==> src/rtl/mips_generic_definitions_pkg.sv <==
// Shared MIPS core definitions: instruction ROM geometry plus the fetch-sequencer
// state encoding and program-counter constants.
package MIPS_Generic_Definitions;

    localparam int Instruction_Width          = 32;
    localparam int Instruction_Mem_Addr_Width = 5;
    localparam int Instruction_Mem_Depth      = 32;

    localparam int                    PC_Width       = 32;
    localparam logic [PC_Width-1:0]   Fetch_Reset_PC = 32'h0000_0000;

    typedef enum logic [1:0] {
        FETCH_IDLE,
        FETCH_RUN,
        FETCH_FAULT
    } fetch_state_e;

endpackage

==> src/rtl/mips_ifid_stage.sv <==
// IF/ID pipeline register: holds one fetched instruction and its PC, with a
// load strobe from the fetch sequencer and a flush that drops the valid bit.
module mips_ifid_stage
    import MIPS_Generic_Definitions::*;
#(
    parameter int INSTR_W  = Instruction_Width,
    parameter int PC_WIDTH = PC_Width
) (
    input  logic                clk,
    input  logic                rst_n,
    input  logic                flush,
    input  logic                load,
    input  logic [INSTR_W-1:0]  load_instr,
    input  logic [PC_WIDTH-1:0] load_pc,
    output logic                valid,
    output logic [INSTR_W-1:0]  instr,
    output logic [PC_WIDTH-1:0] pc
);

    logic                valid_d, valid_q;
    logic [INSTR_W-1:0]  instr_d, instr_q;
    logic [PC_WIDTH-1:0] pc_d,    pc_q;

    // Flush only clears valid; the stale payload is harmless once invalid.
    always_comb begin
        // NOTE: every always_comb output gets a default first so no latch is inferred.
        valid_d = valid_q;
        instr_d = instr_q;
        pc_d    = pc_q;
        if (flush) begin
            valid_d = 1'b0;
        end else if (load) begin
            valid_d = 1'b1;
            instr_d = load_instr;
            pc_d    = load_pc;
        end
    end

    always_ff @(posedge clk or negedge rst_n) begin
        // NOTE: sequential state uses non-blocking assignments only.
        if (!rst_n) begin
            valid_q <= 1'b0;
            instr_q <= '0;
            pc_q    <= '0;
        end else begin
            valid_q <= valid_d;
            instr_q <= instr_d;
            pc_q    <= pc_d;
        end
    end

    assign valid = valid_q;
    assign instr = instr_q;
    assign pc    = pc_q;

endmodule

==> src/rtl/mips_fetch_controller.sv <==
// Instruction-fetch sequencer: owns the PC, addresses the combinational ROM,
// feeds the IF/ID register, applies redirects and traps out-of-range fetches.
module mips_fetch_controller
    import MIPS_Generic_Definitions::*;
#(
    parameter int                  PC_WIDTH = PC_Width,
    parameter logic [PC_WIDTH-1:0] RESET_PC = Fetch_Reset_PC,
    parameter int                  ADDR_W   = Instruction_Mem_Addr_Width,
    parameter int                  INSTR_W  = Instruction_Width,
    parameter int                  DEPTH    = Instruction_Mem_Depth
) (
    input  logic                clk,
    input  logic                rst_n,
    input  logic                start,
    input  logic                halt,
    output logic [ADDR_W-1:0]   rom_addr,
    input  logic [INSTR_W-1:0]  rom_data,
    input  logic                redirect_valid,
    input  logic [PC_WIDTH-1:0] redirect_pc,
    output logic                if_valid,
    input  logic                if_ready,
    output logic [INSTR_W-1:0]  if_instr,
    output logic [PC_WIDTH-1:0] if_pc,
    output logic                fault,
    output logic [PC_WIDTH-1:0] fault_pc,
    output logic [31:0]         fetch_count
);

    fetch_state_e        state_d, state_q;
    logic [PC_WIDTH-1:0] pc_d, pc_q;
    logic                fault_d, fault_q;
    logic [PC_WIDTH-1:0] fault_pc_d, fault_pc_q;
    logic [31:0]         fetch_count_d, fetch_count_q;

    logic stage_flush;
    logic stage_load;
    logic advance;
    logic accept;
    logic pc_out_of_range;

    assign rom_addr = pc_q[ADDR_W+1:2];

    // Either the word index is past the ROM or high PC bits address beyond it.
    assign pc_out_of_range =
        (pc_q[PC_WIDTH-1:ADDR_W+2] != '0) ||
        ({{(PC_WIDTH-ADDR_W){1'b0}}, pc_q[ADDR_W+1:2]} >= PC_WIDTH'(DEPTH));

    assign advance = !if_valid || if_ready;
    assign accept  = if_valid && if_ready && !redirect_valid && !halt;

    always_comb begin
        state_d       = state_q;
        pc_d          = pc_q;
        fault_d       = fault_q;
        fault_pc_d    = fault_pc_q;
        fetch_count_d = accept ? fetch_count_q + 32'd1 : fetch_count_q;
        stage_flush   = 1'b0;
        stage_load    = 1'b0;

        case (state_q)
            FETCH_IDLE: begin
                stage_flush = 1'b1;
                if (!halt && start) begin
                    state_d = FETCH_RUN;
                    pc_d    = RESET_PC;
                end
            end

            FETCH_RUN: begin
                if (halt) begin
                    state_d     = FETCH_IDLE;
                    stage_flush = 1'b1;
                end else if (redirect_valid) begin
                    // The wrong-path instruction is dropped even if decode takes it now.
                    stage_flush = 1'b1;
                    if (redirect_pc[1:0] != 2'b00) begin
                        state_d    = FETCH_FAULT;
                        fault_d    = 1'b1;
                        fault_pc_d = redirect_pc;
                    end else begin
                        pc_d = redirect_pc;
                    end
                end else if (pc_out_of_range) begin
                    state_d     = FETCH_FAULT;
                    fault_d     = 1'b1;
                    fault_pc_d  = pc_q;
                    stage_flush = 1'b1;
                end else if (advance) begin
                    stage_load = 1'b1;
                    pc_d       = pc_q + PC_WIDTH'(4);
                end
            end

            FETCH_FAULT: begin
                stage_flush = 1'b1;
                if (halt) begin
                    state_d = FETCH_IDLE;
                    fault_d = 1'b0;
                end
            end

            default: begin
                state_d     = FETCH_IDLE;
                stage_flush = 1'b1;
            end
        endcase
    end

    always_ff @(posedge clk or negedge rst_n) begin
        if (!rst_n) begin
            state_q       <= FETCH_IDLE;
            pc_q          <= RESET_PC;
            fault_q       <= 1'b0;
            fault_pc_q    <= '0;
            fetch_count_q <= '0;
        end else begin
            state_q       <= state_d;
            pc_q          <= pc_d;
            fault_q       <= fault_d;
            fault_pc_q    <= fault_pc_d;
            fetch_count_q <= fetch_count_d;
        end
    end

    mips_ifid_stage #(
        .INSTR_W  (INSTR_W),
        .PC_WIDTH (PC_WIDTH)
    ) u_ifid (
        .clk        (clk),
        .rst_n      (rst_n),
        .flush      (stage_flush),
        .load       (stage_load),
        .load_instr (rom_data),
        .load_pc    (pc_q),
        .valid      (if_valid),
        .instr      (if_instr),
        .pc         (if_pc)
    );

    assign fault       = fault_q;
    assign fault_pc    = fault_pc_q;
    assign fetch_count = fetch_count_q;

endmodule

==> config.mk <==
export PLATFORM = ihp-sg13g2
export DESIGN_NAME = mips_fetch_controller
export DESIGN_NICKNAME = d
export VERILOG_FILES = /design/src/rtl/mips_generic_definitions_pkg.sv /design/src/rtl/mips_ifid_stage.sv /design/src/rtl/mips_fetch_controller.sv
export SDC_FILE = /design/constraint.sdc
export NUM_CORES = 1
export LEC_CHECK = 0
export BUFFER_PORTS_ARGS = -buffer_cell sg13g2_buf_4
export CAP_MARGIN = 15
export CORE_ASPECT_RATIO = 0.6
export CORE_MARGIN = 20
export CORE_UTILIZATION = 40
export DETAILED_ROUTE_END_ITERATION = 10
export HOLD_SLACK_MARGIN = 0.02
export PLACE_DENSITY = 0.68
export SLEW_MARGIN = 5
export SYNTH_ARGS = -nofsm -noshare
export SYNTH_HDL_FRONTEND = slang
export SYNTH_SLANG_ARGS = --single-unit
==> constraint.sdc <==
create_clock -name clk -period 1.7 [get_ports clk]
set_input_delay 0.34 -clock clk [delete_from_list [all_inputs] [get_ports clk]]
set_output_delay 0.34 -clock clk [all_outputs]
set_load 0.01 [all_outputs]
==> flow_metrics.env, run 1 <==
export IMPL_status="finished, violations left"
export IMPL_violations="max-fanout violations"
export IMPL_wl_metal2_mm=15.86
export IMPL_vias=5599
export IMPL_drt_initial_drc_count=228
export IMPL_synth_warnings=1
export IMPL_hold_viol_final=0
export IMPL_ys_ff_latch=164
export IMPL_n_antenna_cell=0
export IMPL_grt_start_max_net_pins=17
export IMPL_firstDrtPassIters=4
export IMPL_wl_metal4_um=238
export IMPL_cts_sinks=164
export IMPL_antenna_found_initial=0
export IMPL_final_common_cell="buf_4"
export IMPL_post_cts_resize_count=0
export IMPL_overflow=0
export IMPL_antenna_left=0
export IMPL_rsz0062_at_grt="no"
export IMPL_numCtsBuffers=49
export IMPL_ir_drop_uv=7192
export IMPL_worst_slew_margin_rel_pct=84.88
export IMPL_io_buffers=204
export IMPL_die_area_mm2=0.04920
export IMPL_vias_per_cell=5.838
export IMPL_cp_arrival_ns=1.84
export IMPL_placed_cell_area_mm2=0.01632
export IMPL_clkTransAtPathRegs_ns=0.03
export IMPL_boundaryPins=205
export IMPL_skew_ns=0.007471
export IMPL_yosys_area_share_simple_pct=17.08
export IMPL_synthCells=654
export IMPL_tritoncts="done"
export IMPL_grtUsageTotal_pct=8.041
export IMPL_synth_fp_nets=724
export IMPL_muxShareOfSynthArea_pct=5.694
export IMPL_syn_avg_cell_area_um2=19.98
export IMPL_wl_mm=30.24
export IMPL_place_ws_ns=0.007406
export IMPL_coreArea_mm2=0.03168
export IMPL_ctsHoldBuffers=0
export IMPL_routabilityCongestion=0.5597
export IMPL_finalSetupTns_ns=0
export IMPL_cp_end_kind="flip-flop"
export IMPL_drive_above_1_share_pct=29.09
export IMPL_yosysSeqAreaShare_pct=61.49
export IMPL_grt_pass1_wl_mm=45.30
export IMPL_synth_cell_types=32
export IMPL_path_max_fanout=8
export IMPL_metal3_length_mm=14.12
export IMPL_worstMarginPinSlew_ns=0.3791
export IMPL_setup_slack_ns=0.1032
export IMPL_drc=0
export IMPL_layout_common_cells="209 x buf_4, 164 x dfrbpq_1, 78 x nand2_1"
export IMPL_setup_viol=0
export IMPL_finalCritPeriodShare_pct=93.93
export IMPL_synth_ff_type="dfrbpq_1"
export IMPL_period_needed_ns=1.597
export IMPL_post_route_util_pct=56.32
export IMPL_syn_cell_area_mm2=0.01307
export IMPL_required_ns=1.94
export IMPL_cts_root_buf="buf_8"
export IMPL_max_freq_mhz=626.2
export IMPL_start_util_pct=41.24
export IMPL_avgRoutedWirePerCell_um=31.53
export IMPL_core_rowCount=36
export IMPL_synth_comb_area_leader="simple AND/OR/NAND/NOR gates"
export IMPL_nets=1027
export IMPL_cap_violations=0
export IMPL_htree_levels=5
export IMPL_dieWidth_um=273.3
export IMPL_clock_path_buffers=3
export IMPL_taps=0
export IMPL_grt_pass1_vias=6165
export IMPL_clk_latency_ns=0.37
export IMPL_synth_compound_area_share_pct=7.345
export IMPL_stdcell_area_mm2=0.01784
export IMPL_finalPower_mw=12.58
export IMPL_synth_largest_area_cell="dfrbpq_1"
export IMPL_areaGrowthSynthToFinish_pct=36.55
export IMPL_worstSetupPathType="flip-flop to flip-flop"
export IMPL_hold_path_class="input pin to flip-flop"
export IMPL_hpwlAfterDp_mm=24.44
export IMPL_fanout_violations=1
export IMPL_cts_setup_buffers=0
export IMPL_drv_slew=0
export IMPL_p_leak_nw=1020
export IMPL_synthTopCellsByArea="dfrbpq_1 61%, mux2_1 5.7%, nand2_1 4.3%, a21oi_1 4.2%, xnor2_1 2.9%"
export IMPL_cp_start_kind="flip-flop"
export IMPL_nFillCells=1638
export IMPL_yosys_area_top_type_share_pct=61.49
export IMPL_chipHeight_um=180.0
export IMPL_powerDensity_mw_per_mm2=705.3
export IMPL_synthXorXnorAreaFrac_pct=3.888
cell usage after synthesis, types with 6 or more instances:
library cell,number
dfrbpq_1,164
nand2_1,78
a21oi_1,60
nor2_1,45
mux2_1,41
and2_1,40
o21ai_1,35
nor2b_1,28
xnor2_1,26
buf_2,16
nand3_1,16
buf_1,15
nand4_1,11
buf_8,9
inv_1,9
xor2_1,9
nor4_1,8
nor3_1,7
and3_1,6
and4_1,6
layer usage:
layer | part of all wire (%) | track usage, %
Metal5 | 0.083 | 0
Metal2 | 52 | 18.53
Metal3 | 47 | 14.10
Metal4 | 0.79 | 0
final timing paths:
path,from,end,slack (ns),cells past startpoint
min in group asynchronous,rst_n,pc_q[29],0.30,2
max in group asynchronous,rst_n,u_ifid.pc[28],0.95,4
hold / removal,halt,state_q[1],0.13,2
setup / recovery,pc_q[28],u_ifid.instr[7],0.10,7
hold reg to reg,u_ifid.pc[15],u_ifid.pc[15],0.27,1
setup reg to reg,pc_q[28],u_ifid.instr[7],0.10,7
power by group:
| part | internal [mW] | switching (mW) | total (mW) |
|---|---|---|---|
| logic | 1.08 | 0.831 | 1.91 |
| clock network | 2.80 | 1.31 | 4.11 |
| registers | 6.26 | 0.314 | 6.57 |
| total | 10.1 | 2.45 | 12.6 |
cell families (layout without fill, tap and decap cells):
family                 Yosys count  in the layout
flip-flops                     164            164
XOR/XNOR                        35             35
multiplexers                    41             41
AND/OR/NAND/NOR                257            257
buffers and inverters           54            359
AO/OA/AOI/OAI                  103            103
worst max-delay path, cell delays in order, from the launching register on:
cell and delay (ns):
dfrbpq_1 0.21, nor4_1 0.26, and4_1 0.27, and3_1 0.14, and2_1 0.14, buf_8 0.11
buf_1 0.15, mux2_1 0.20
registers in the layout, indices dropped and copies added, names as in the netlist:
signal        count
fault_pc         32
fetch_count      32
pc_q             32
u_ifid.instr     32
u_ifid.pc        32
state_q           2
fault             1
u_ifid.valid      1
per-stage QoR:
stage	instances	hold WS, ns
finish	959	0.1261
global route	959	0.09653
CTS	959	0.1082
detailed placement	906	0.2701
global placement	906	0.2685
floorplan	654	0.2657
final cells by class:
| class | count | area [um^2] | area share, % |
|---|---|---|---|
| inverters | 9 | 48.99 | 0.2746 |
| multi-input cells | 436 | 4443 | 24.91 |
| repair buffers | 297 | 3788 | 21.23 |
| clock inverters | 4 | 21.77 | 0.1220 |
| clock buffers | 49 | 1504 | 8.431 |
| flip-flops and latches | 164 | 8034 | 45.03 |
Note: power is estimated with default switching activity, not from simulation.
==> run 2, diff against run 1 <==
REMOVE_ABC_BUFFERS = 1   (was unset)
==> run 2 against run 1 <==
The flow still finishes with violations (max-fanout violations). Clock power hardly changed. Global-route usage shrank 0.099 points. Sequential power about the same. Register-to-register slack better by 0.06 ns. Clock-buffer cell count unchanged. Sequential share of layout area rose by 0.069 points. Via count is 1.1% lower. Non-clock buffer count increased by 1. Power decreased by 0.14%. Critical endpoint is now u_ifid.instr[2]. Largest cell class unchanged.
==> flow_metrics.env, run 2 (synthesis gave the netlist of run 1 again) <==
export IMPL_status="finished, violations left"
export IMPL_violations="max-fanout violations"
export IMPL_crit_path_frequent_cell="and3_1"
export IMPL_worstPathCellList="nor4_1, and3_1, and3_1, and2_1, buf_8, buf_2, mux2_1"
export IMPL_slowest_stage="nor4_1"
export IMPL_nFillCells=1649
export IMPL_fanout_violations=1
export IMPL_stdcell_area_mm2=0.01781
export IMPL_vias=5540
export IMPL_areaGrowthSynthToFinish_pct=36.34
export IMPL_final_common_cell="buf_4"
export IMPL_dp_cells=907
export IMPL_n_antenna_cell=0
export IMPL_layout_common_cells="209 x buf_4, 164 x dfrbpq_1, 78 x nand2_1"
export IMPL_numCtsBuffers=49
export IMPL_htree_levels=5
export IMPL_coreArea_mm2=0.03168
export IMPL_overflow=0
export IMPL_antenna_left=0
export IMPL_critPathTopFamily="simple AND/OR/NAND/NOR gates"
export IMPL_cap_violations=0
export IMPL_cp_start_kind="flip-flop"
export IMPL_critPathBufInv=2
export IMPL_r2r_slack_ns=0.16
export IMPL_drt_initial_drc_count=224
export IMPL_min_from="halt"
export IMPL_clkTransAtPathRegs_ns=0.03
export IMPL_wl_metal2_mm=15.85
export IMPL_clk_latency_ns=0.37
export IMPL_cp_startpoint="pc_q[9]"
export IMPL_reg2reg_to="u_ifid.instr[2]"
export IMPL_grt_pass1_vias=6102
export IMPL_hold_viol_final=0
export IMPL_max_freq_mhz=649.0
export IMPL_drv_slew=0
export IMPL_required_ns=1.94
export IMPL_whs_ns=0.1329
export IMPL_hpwlAfterDp_mm=23.77
export IMPL_rsz0062_at_grt="no"
export IMPL_powerDensity_mw_per_mm2=705.4
export IMPL_cts_sinks=164
export IMPL_period_needed_ns=1.541
export IMPL_hold_depth=2
export IMPL_dieWidth_um=273.3
export IMPL_nets=1028
export IMPL_antenna_found_initial=0
export IMPL_metal3_length_mm=13.59
export IMPL_firstDrtPassIters=4
export IMPL_finalPower_mw=12.57
export IMPL_finalCritPeriodShare_pct=90.63
export IMPL_ir_drop_uv=11290
export IMPL_finalSetupTns_ns=0
export IMPL_path_max_fanout=7
export IMPL_clock_path_buffers=3
export IMPL_cp_arrival_ns=1.78
export IMPL_start_util_pct=41.24
export IMPL_io_buffers=204
export IMPL_grt_start_max_net_pins=17
export IMPL_avgRoutedWirePerCell_um=30.95
export IMPL_drive_above_1_share_pct=29.06
export IMPL_placed_cell_area_mm2=0.01628
export IMPL_tritoncts="done"
export IMPL_cp_end_kind="flip-flop"
export IMPL_worst_slew_margin_rel_pct=81.57
export IMPL_skew_ns=0.007313
export IMPL_r2r_cells=7
export IMPL_worstMarginPinSlew_ns=0.4620
export IMPL_wl_mm=29.71
export IMPL_vias_per_cell=5.771
export IMPL_r2r_start="pc_q[9]"
export IMPL_slowest_delay_ns=0.24
export IMPL_drc=0
export IMPL_core_rowCount=36
export IMPL_final_cells=960
export IMPL_worstSetupPathType="flip-flop to flip-flop"
export IMPL_routabilityCongestion=0.5256
export IMPL_wl_metal4_um=270
export IMPL_taps=0
export IMPL_p_leak_nw=1022
export IMPL_setup_slack_ns=0.1592
export IMPL_grt_pass1_wl_mm=44.31
export IMPL_ctsHoldBuffers=0
export IMPL_hold_path_class="input pin to flip-flop"
export IMPL_grtUsageTotal_pct=7.942
export IMPL_die_area_mm2=0.04920
export IMPL_place_ws_ns=-0.004403
export IMPL_holdPathEnd="state_q[1]"
export IMPL_boundaryPins=205
export IMPL_cts_root_buf="buf_8"
export IMPL_post_route_util_pct=56.23
export IMPL_chipHeight_um=180.0
export IMPL_setup_viol=0
-- run 2: cell types whose count changed in the layout (fill, tap and decap cells not counted) --
cell / change
buf_1: +2
buf_2: +2
buf_8: -3
nor4_1: -1
nor4_2: +1
-- run 2: cell type report --
class	instances	area (um^2)	share of cell area, %
Clock buffer	49	1504	8.444
Clock inverter	4	21.77	0.1222
Inverter	9	48.99	0.2750
Multi-Input combinational cell	436	4454	25.01
Sequential cell	164	8034	45.10
Timing Repair Buffer	298	3750	21.05
-- run 2: what timing repair did --
action / CTS / global route
setup endpoints to repair: 0 / 18
gates resized for setup: 0 / 1
setup buffers: 0 / 0
-- run 2: how the worst max path moves through the flow --
stage,end,slack [ns],cells past startpoint
after global placement,u_ifid.pc[6],0.02,8
after floorplan,u_ifid.instr[0],-0.38,5
after CTS,u_ifid.instr[2],0.11,7
after global routing,pc_q[15],0.05,7
final,u_ifid.instr[2],0.16,7
after detailed placement,u_ifid.instr[21],-0.004,8
-- run 2: routing by layer --
layer   up-vias  GRT usage (%)  share of wire, %
Metal1     2937              -                 -
Metal2     2544          18.90                53
Metal3       59          13.46                46
Metal4        0              0              0.91
Metal5        -              0                 0
-- run 2: power breakdown --
| part | total, mW | switching [mW] | internal [mW] |
|---|---|---|---|
| registers | 6.57 | 0.310 | 6.26 |
| logic | 1.89 | 0.820 | 1.07 |
| clock network | 4.11 | 1.31 | 2.80 |
| total | 12.6 | 2.44 | 10.1 |
==> run 3, diff against run 2 <==
CORE_MARGIN = 24   (was 20)
==> run 3 against run 2 <==
The run still ends with max-fanout violations unresolved. Global-route usage is 0.69 points lower. Die area is 7.5% higher. Critical path depth stayed put. Cell count stayed put.
==> flow_metrics.env, run 3 (synthesis gave the netlist of run 1 again) <==
export IMPL_status="finished, violations left"
export IMPL_violations="max-fanout violations"
export IMPL_grt_pass1_wl_mm=44.43
export IMPL_p_comb_share_pct=14.9
export IMPL_avgRoutedWirePerCell_um=30.55
export IMPL_powerDensity_mw_per_mm2=702.7
export IMPL_drive_above_1_share_pct=28.96
export IMPL_nets=1028
export IMPL_max_freq_mhz=653.2
export IMPL_skew_ns=0.009446
export IMPL_nFillCells=1637
export IMPL_seq_area_mm2=0.008034
export IMPL_finalCritPeriodShare_pct=90.05
export IMPL_r2r_cells=7
export IMPL_worstSetupPathType="flip-flop to flip-flop"
export IMPL_coreArea_mm2=0.03174
export IMPL_wl_metal2_mm=14.66
export IMPL_clock_path_buffers=3
export IMPL_hold_viol_final=0
export IMPL_start_util_pct=41.16
export IMPL_areaGrowthSynthToFinish_pct=36.40
export IMPL_routabilityCongestion=0.5687
export IMPL_layout_common_cells="208 x buf_4, 164 x dfrbpq_1, 78 x nand2_1"
export IMPL_clk_latency_ns=0.37
export IMPL_p_int_mw=10.13
export IMPL_dp_cells=907
export IMPL_worstMarginPinSlew_ns=0.3811
export IMPL_seqPwrFrac_pct=52.4
export IMPL_tritoncts="done"
export IMPL_ctsHoldBuffers=0
export IMPL_hold_depth=2
export IMPL_boundaryPins=205
export IMPL_hold_path_class="input pin to flip-flop"
export IMPL_cts_sinks=164
export IMPL_required_ns=1.94
export IMPL_p_switching_mw=2.395
export IMPL_setup_viol=0
export IMPL_ir_drop_uv=16680
export IMPL_p_clk_share_pct=32.7
export IMPL_whs_ns=0.1329
export IMPL_overflow=0
export IMPL_vias_per_cell=5.689
export IMPL_taps=0
export IMPL_core_rowCount=36
export IMPL_htree_levels=5
export IMPL_cp_start_kind="flip-flop"
export IMPL_metal4_usage_pct=0
export IMPL_die_area_mm2=0.05289
export IMPL_firstDrtPassIters=4
export IMPL_cap_violations=0
export IMPL_chipHeight_um=188.0
export IMPL_multiInputGateArea_mm2=0.004454
export IMPL_cts_setup_buffers=0
export IMPL_final_common_cell="buf_4"
export IMPL_grt_pass1_vias=6129
export IMPL_cp_end_kind="flip-flop"
export IMPL_swShare_pct=19.13
export IMPL_drv_slew=0
export IMPL_grtUsageTotal_pct=7.249
export IMPL_cp_arrival_ns=1.77
export IMPL_rsz0062_at_grt="no"
export IMPL_r2r_start="pc_q[28]"
export IMPL_drt_initial_drc_count=243
export IMPL_n_antenna_cell=0
export IMPL_min_from="halt"
export IMPL_grt_start_max_net_pins=17
export IMPL_io_buffers=204
export IMPL_clkTransAtPathRegs_ns=0.03
export IMPL_wl_metal4_um=191
export IMPL_path_max_fanout=8
export IMPL_antenna_left=0
export IMPL_cts_root_buf="buf_8"
export IMPL_antenna_found_initial=0
export IMPL_p_leak_nw=1028
export IMPL_dieWidth_um=281.3
export IMPL_wl_mm=29.33
export IMPL_cp_startpoint="pc_q[28]"
export IMPL_grt_busiest_layer="Metal2"
export IMPL_numCtsBuffers=49
export IMPL_vias=5461
export IMPL_metal3_length_mm=14.48
export IMPL_drc=0
export IMPL_hpwlAfterDp_mm=23.70
export IMPL_metal3_usage_pct=13.22
export IMPL_fanout_violations=1
export IMPL_grtUsagemetal2_pct=16.02
export IMPL_period_needed_ns=1.531
export IMPL_final_cells=960
export IMPL_worst_slew_margin_rel_pct=84.80
==> run 3: cell count changes in the layout (fill, tap and decap cells not counted) <==
cell / previous run / this run
buf_1: 74 / 75
buf_2: 12 / 11
buf_4: 209 / 208
buf_8: 36 / 37
==> run 3: routing by layer <==
layer,vias up,part of all wire (%)
Metal5,-,0
Metal4,0,0.65
Metal3,45,49
Metal2,2471,50
Metal1,2945,-
==> run 3: power groups by stage <==
stage	Combinational (mW)	Sequential, mW	Clock (mW)
2_1_floorplan	0.537	6.67	0
3_3_place_gp	1.88	6.61	0
3_5_place_dp	1.90	6.61	0
4_1_cts	1.91	6.57	4.14
5_1_grt	2.04	6.62	4.32
6_report	1.87	6.56	4.10
==> run 3: timing repair <==
item / CTS / global route
endpoints found under the setup margin: 0 / 3
gates resized for setup: 0 / 1
endpoints found under the hold margin: 0 / 0
==> run 3: area by class of cell <==
class	instances	share of cell area (%)
clock inverters	4	0.1222
inverters	9	0.2749
clock buffers	49	8.440
flip-flops and latches	164	45.08
repair buffers	298	21.09
multi-input cells	436	24.99
==> run 3: critical path, cell delays in order, from the launching register on <==
cell      delay [ns]
dfrbpq_1        0.20
nor4_1          0.21
and4_1          0.26
and3_1          0.14
and2_1          0.14
buf_8           0.11
buf_1           0.15
mux2_1          0.19
==> run 3: final timing paths <==
path	to	slack (ns)
min	state_q[1]	0.13
max in group asynchronous	fetch_count[8]	0.99
max reg2reg	u_ifid.pc[4]	0.17
max	u_ifid.pc[4]	0.17
min reg2reg	u_ifid.pc[31]	0.28
min in group asynchronous	u_ifid.instr[10]	0.28
==> run 3: stage by stage <==
stage	total power, mW	worst slack [ns]	TNS (ns)	area, um^2	utilization, %
floorplan	7.205	-0.3816	-31.18	12530	-
global placement	8.490	0.02946	0	16280	51.30
detailed placement	8.512	0.003447	0	16280	51.30
CTS	12.62	0.1045	0	17810	56.10
global route	12.98	0.06320	0	17820	56.14
finish	12.52	0.1691	0	17820	56.14
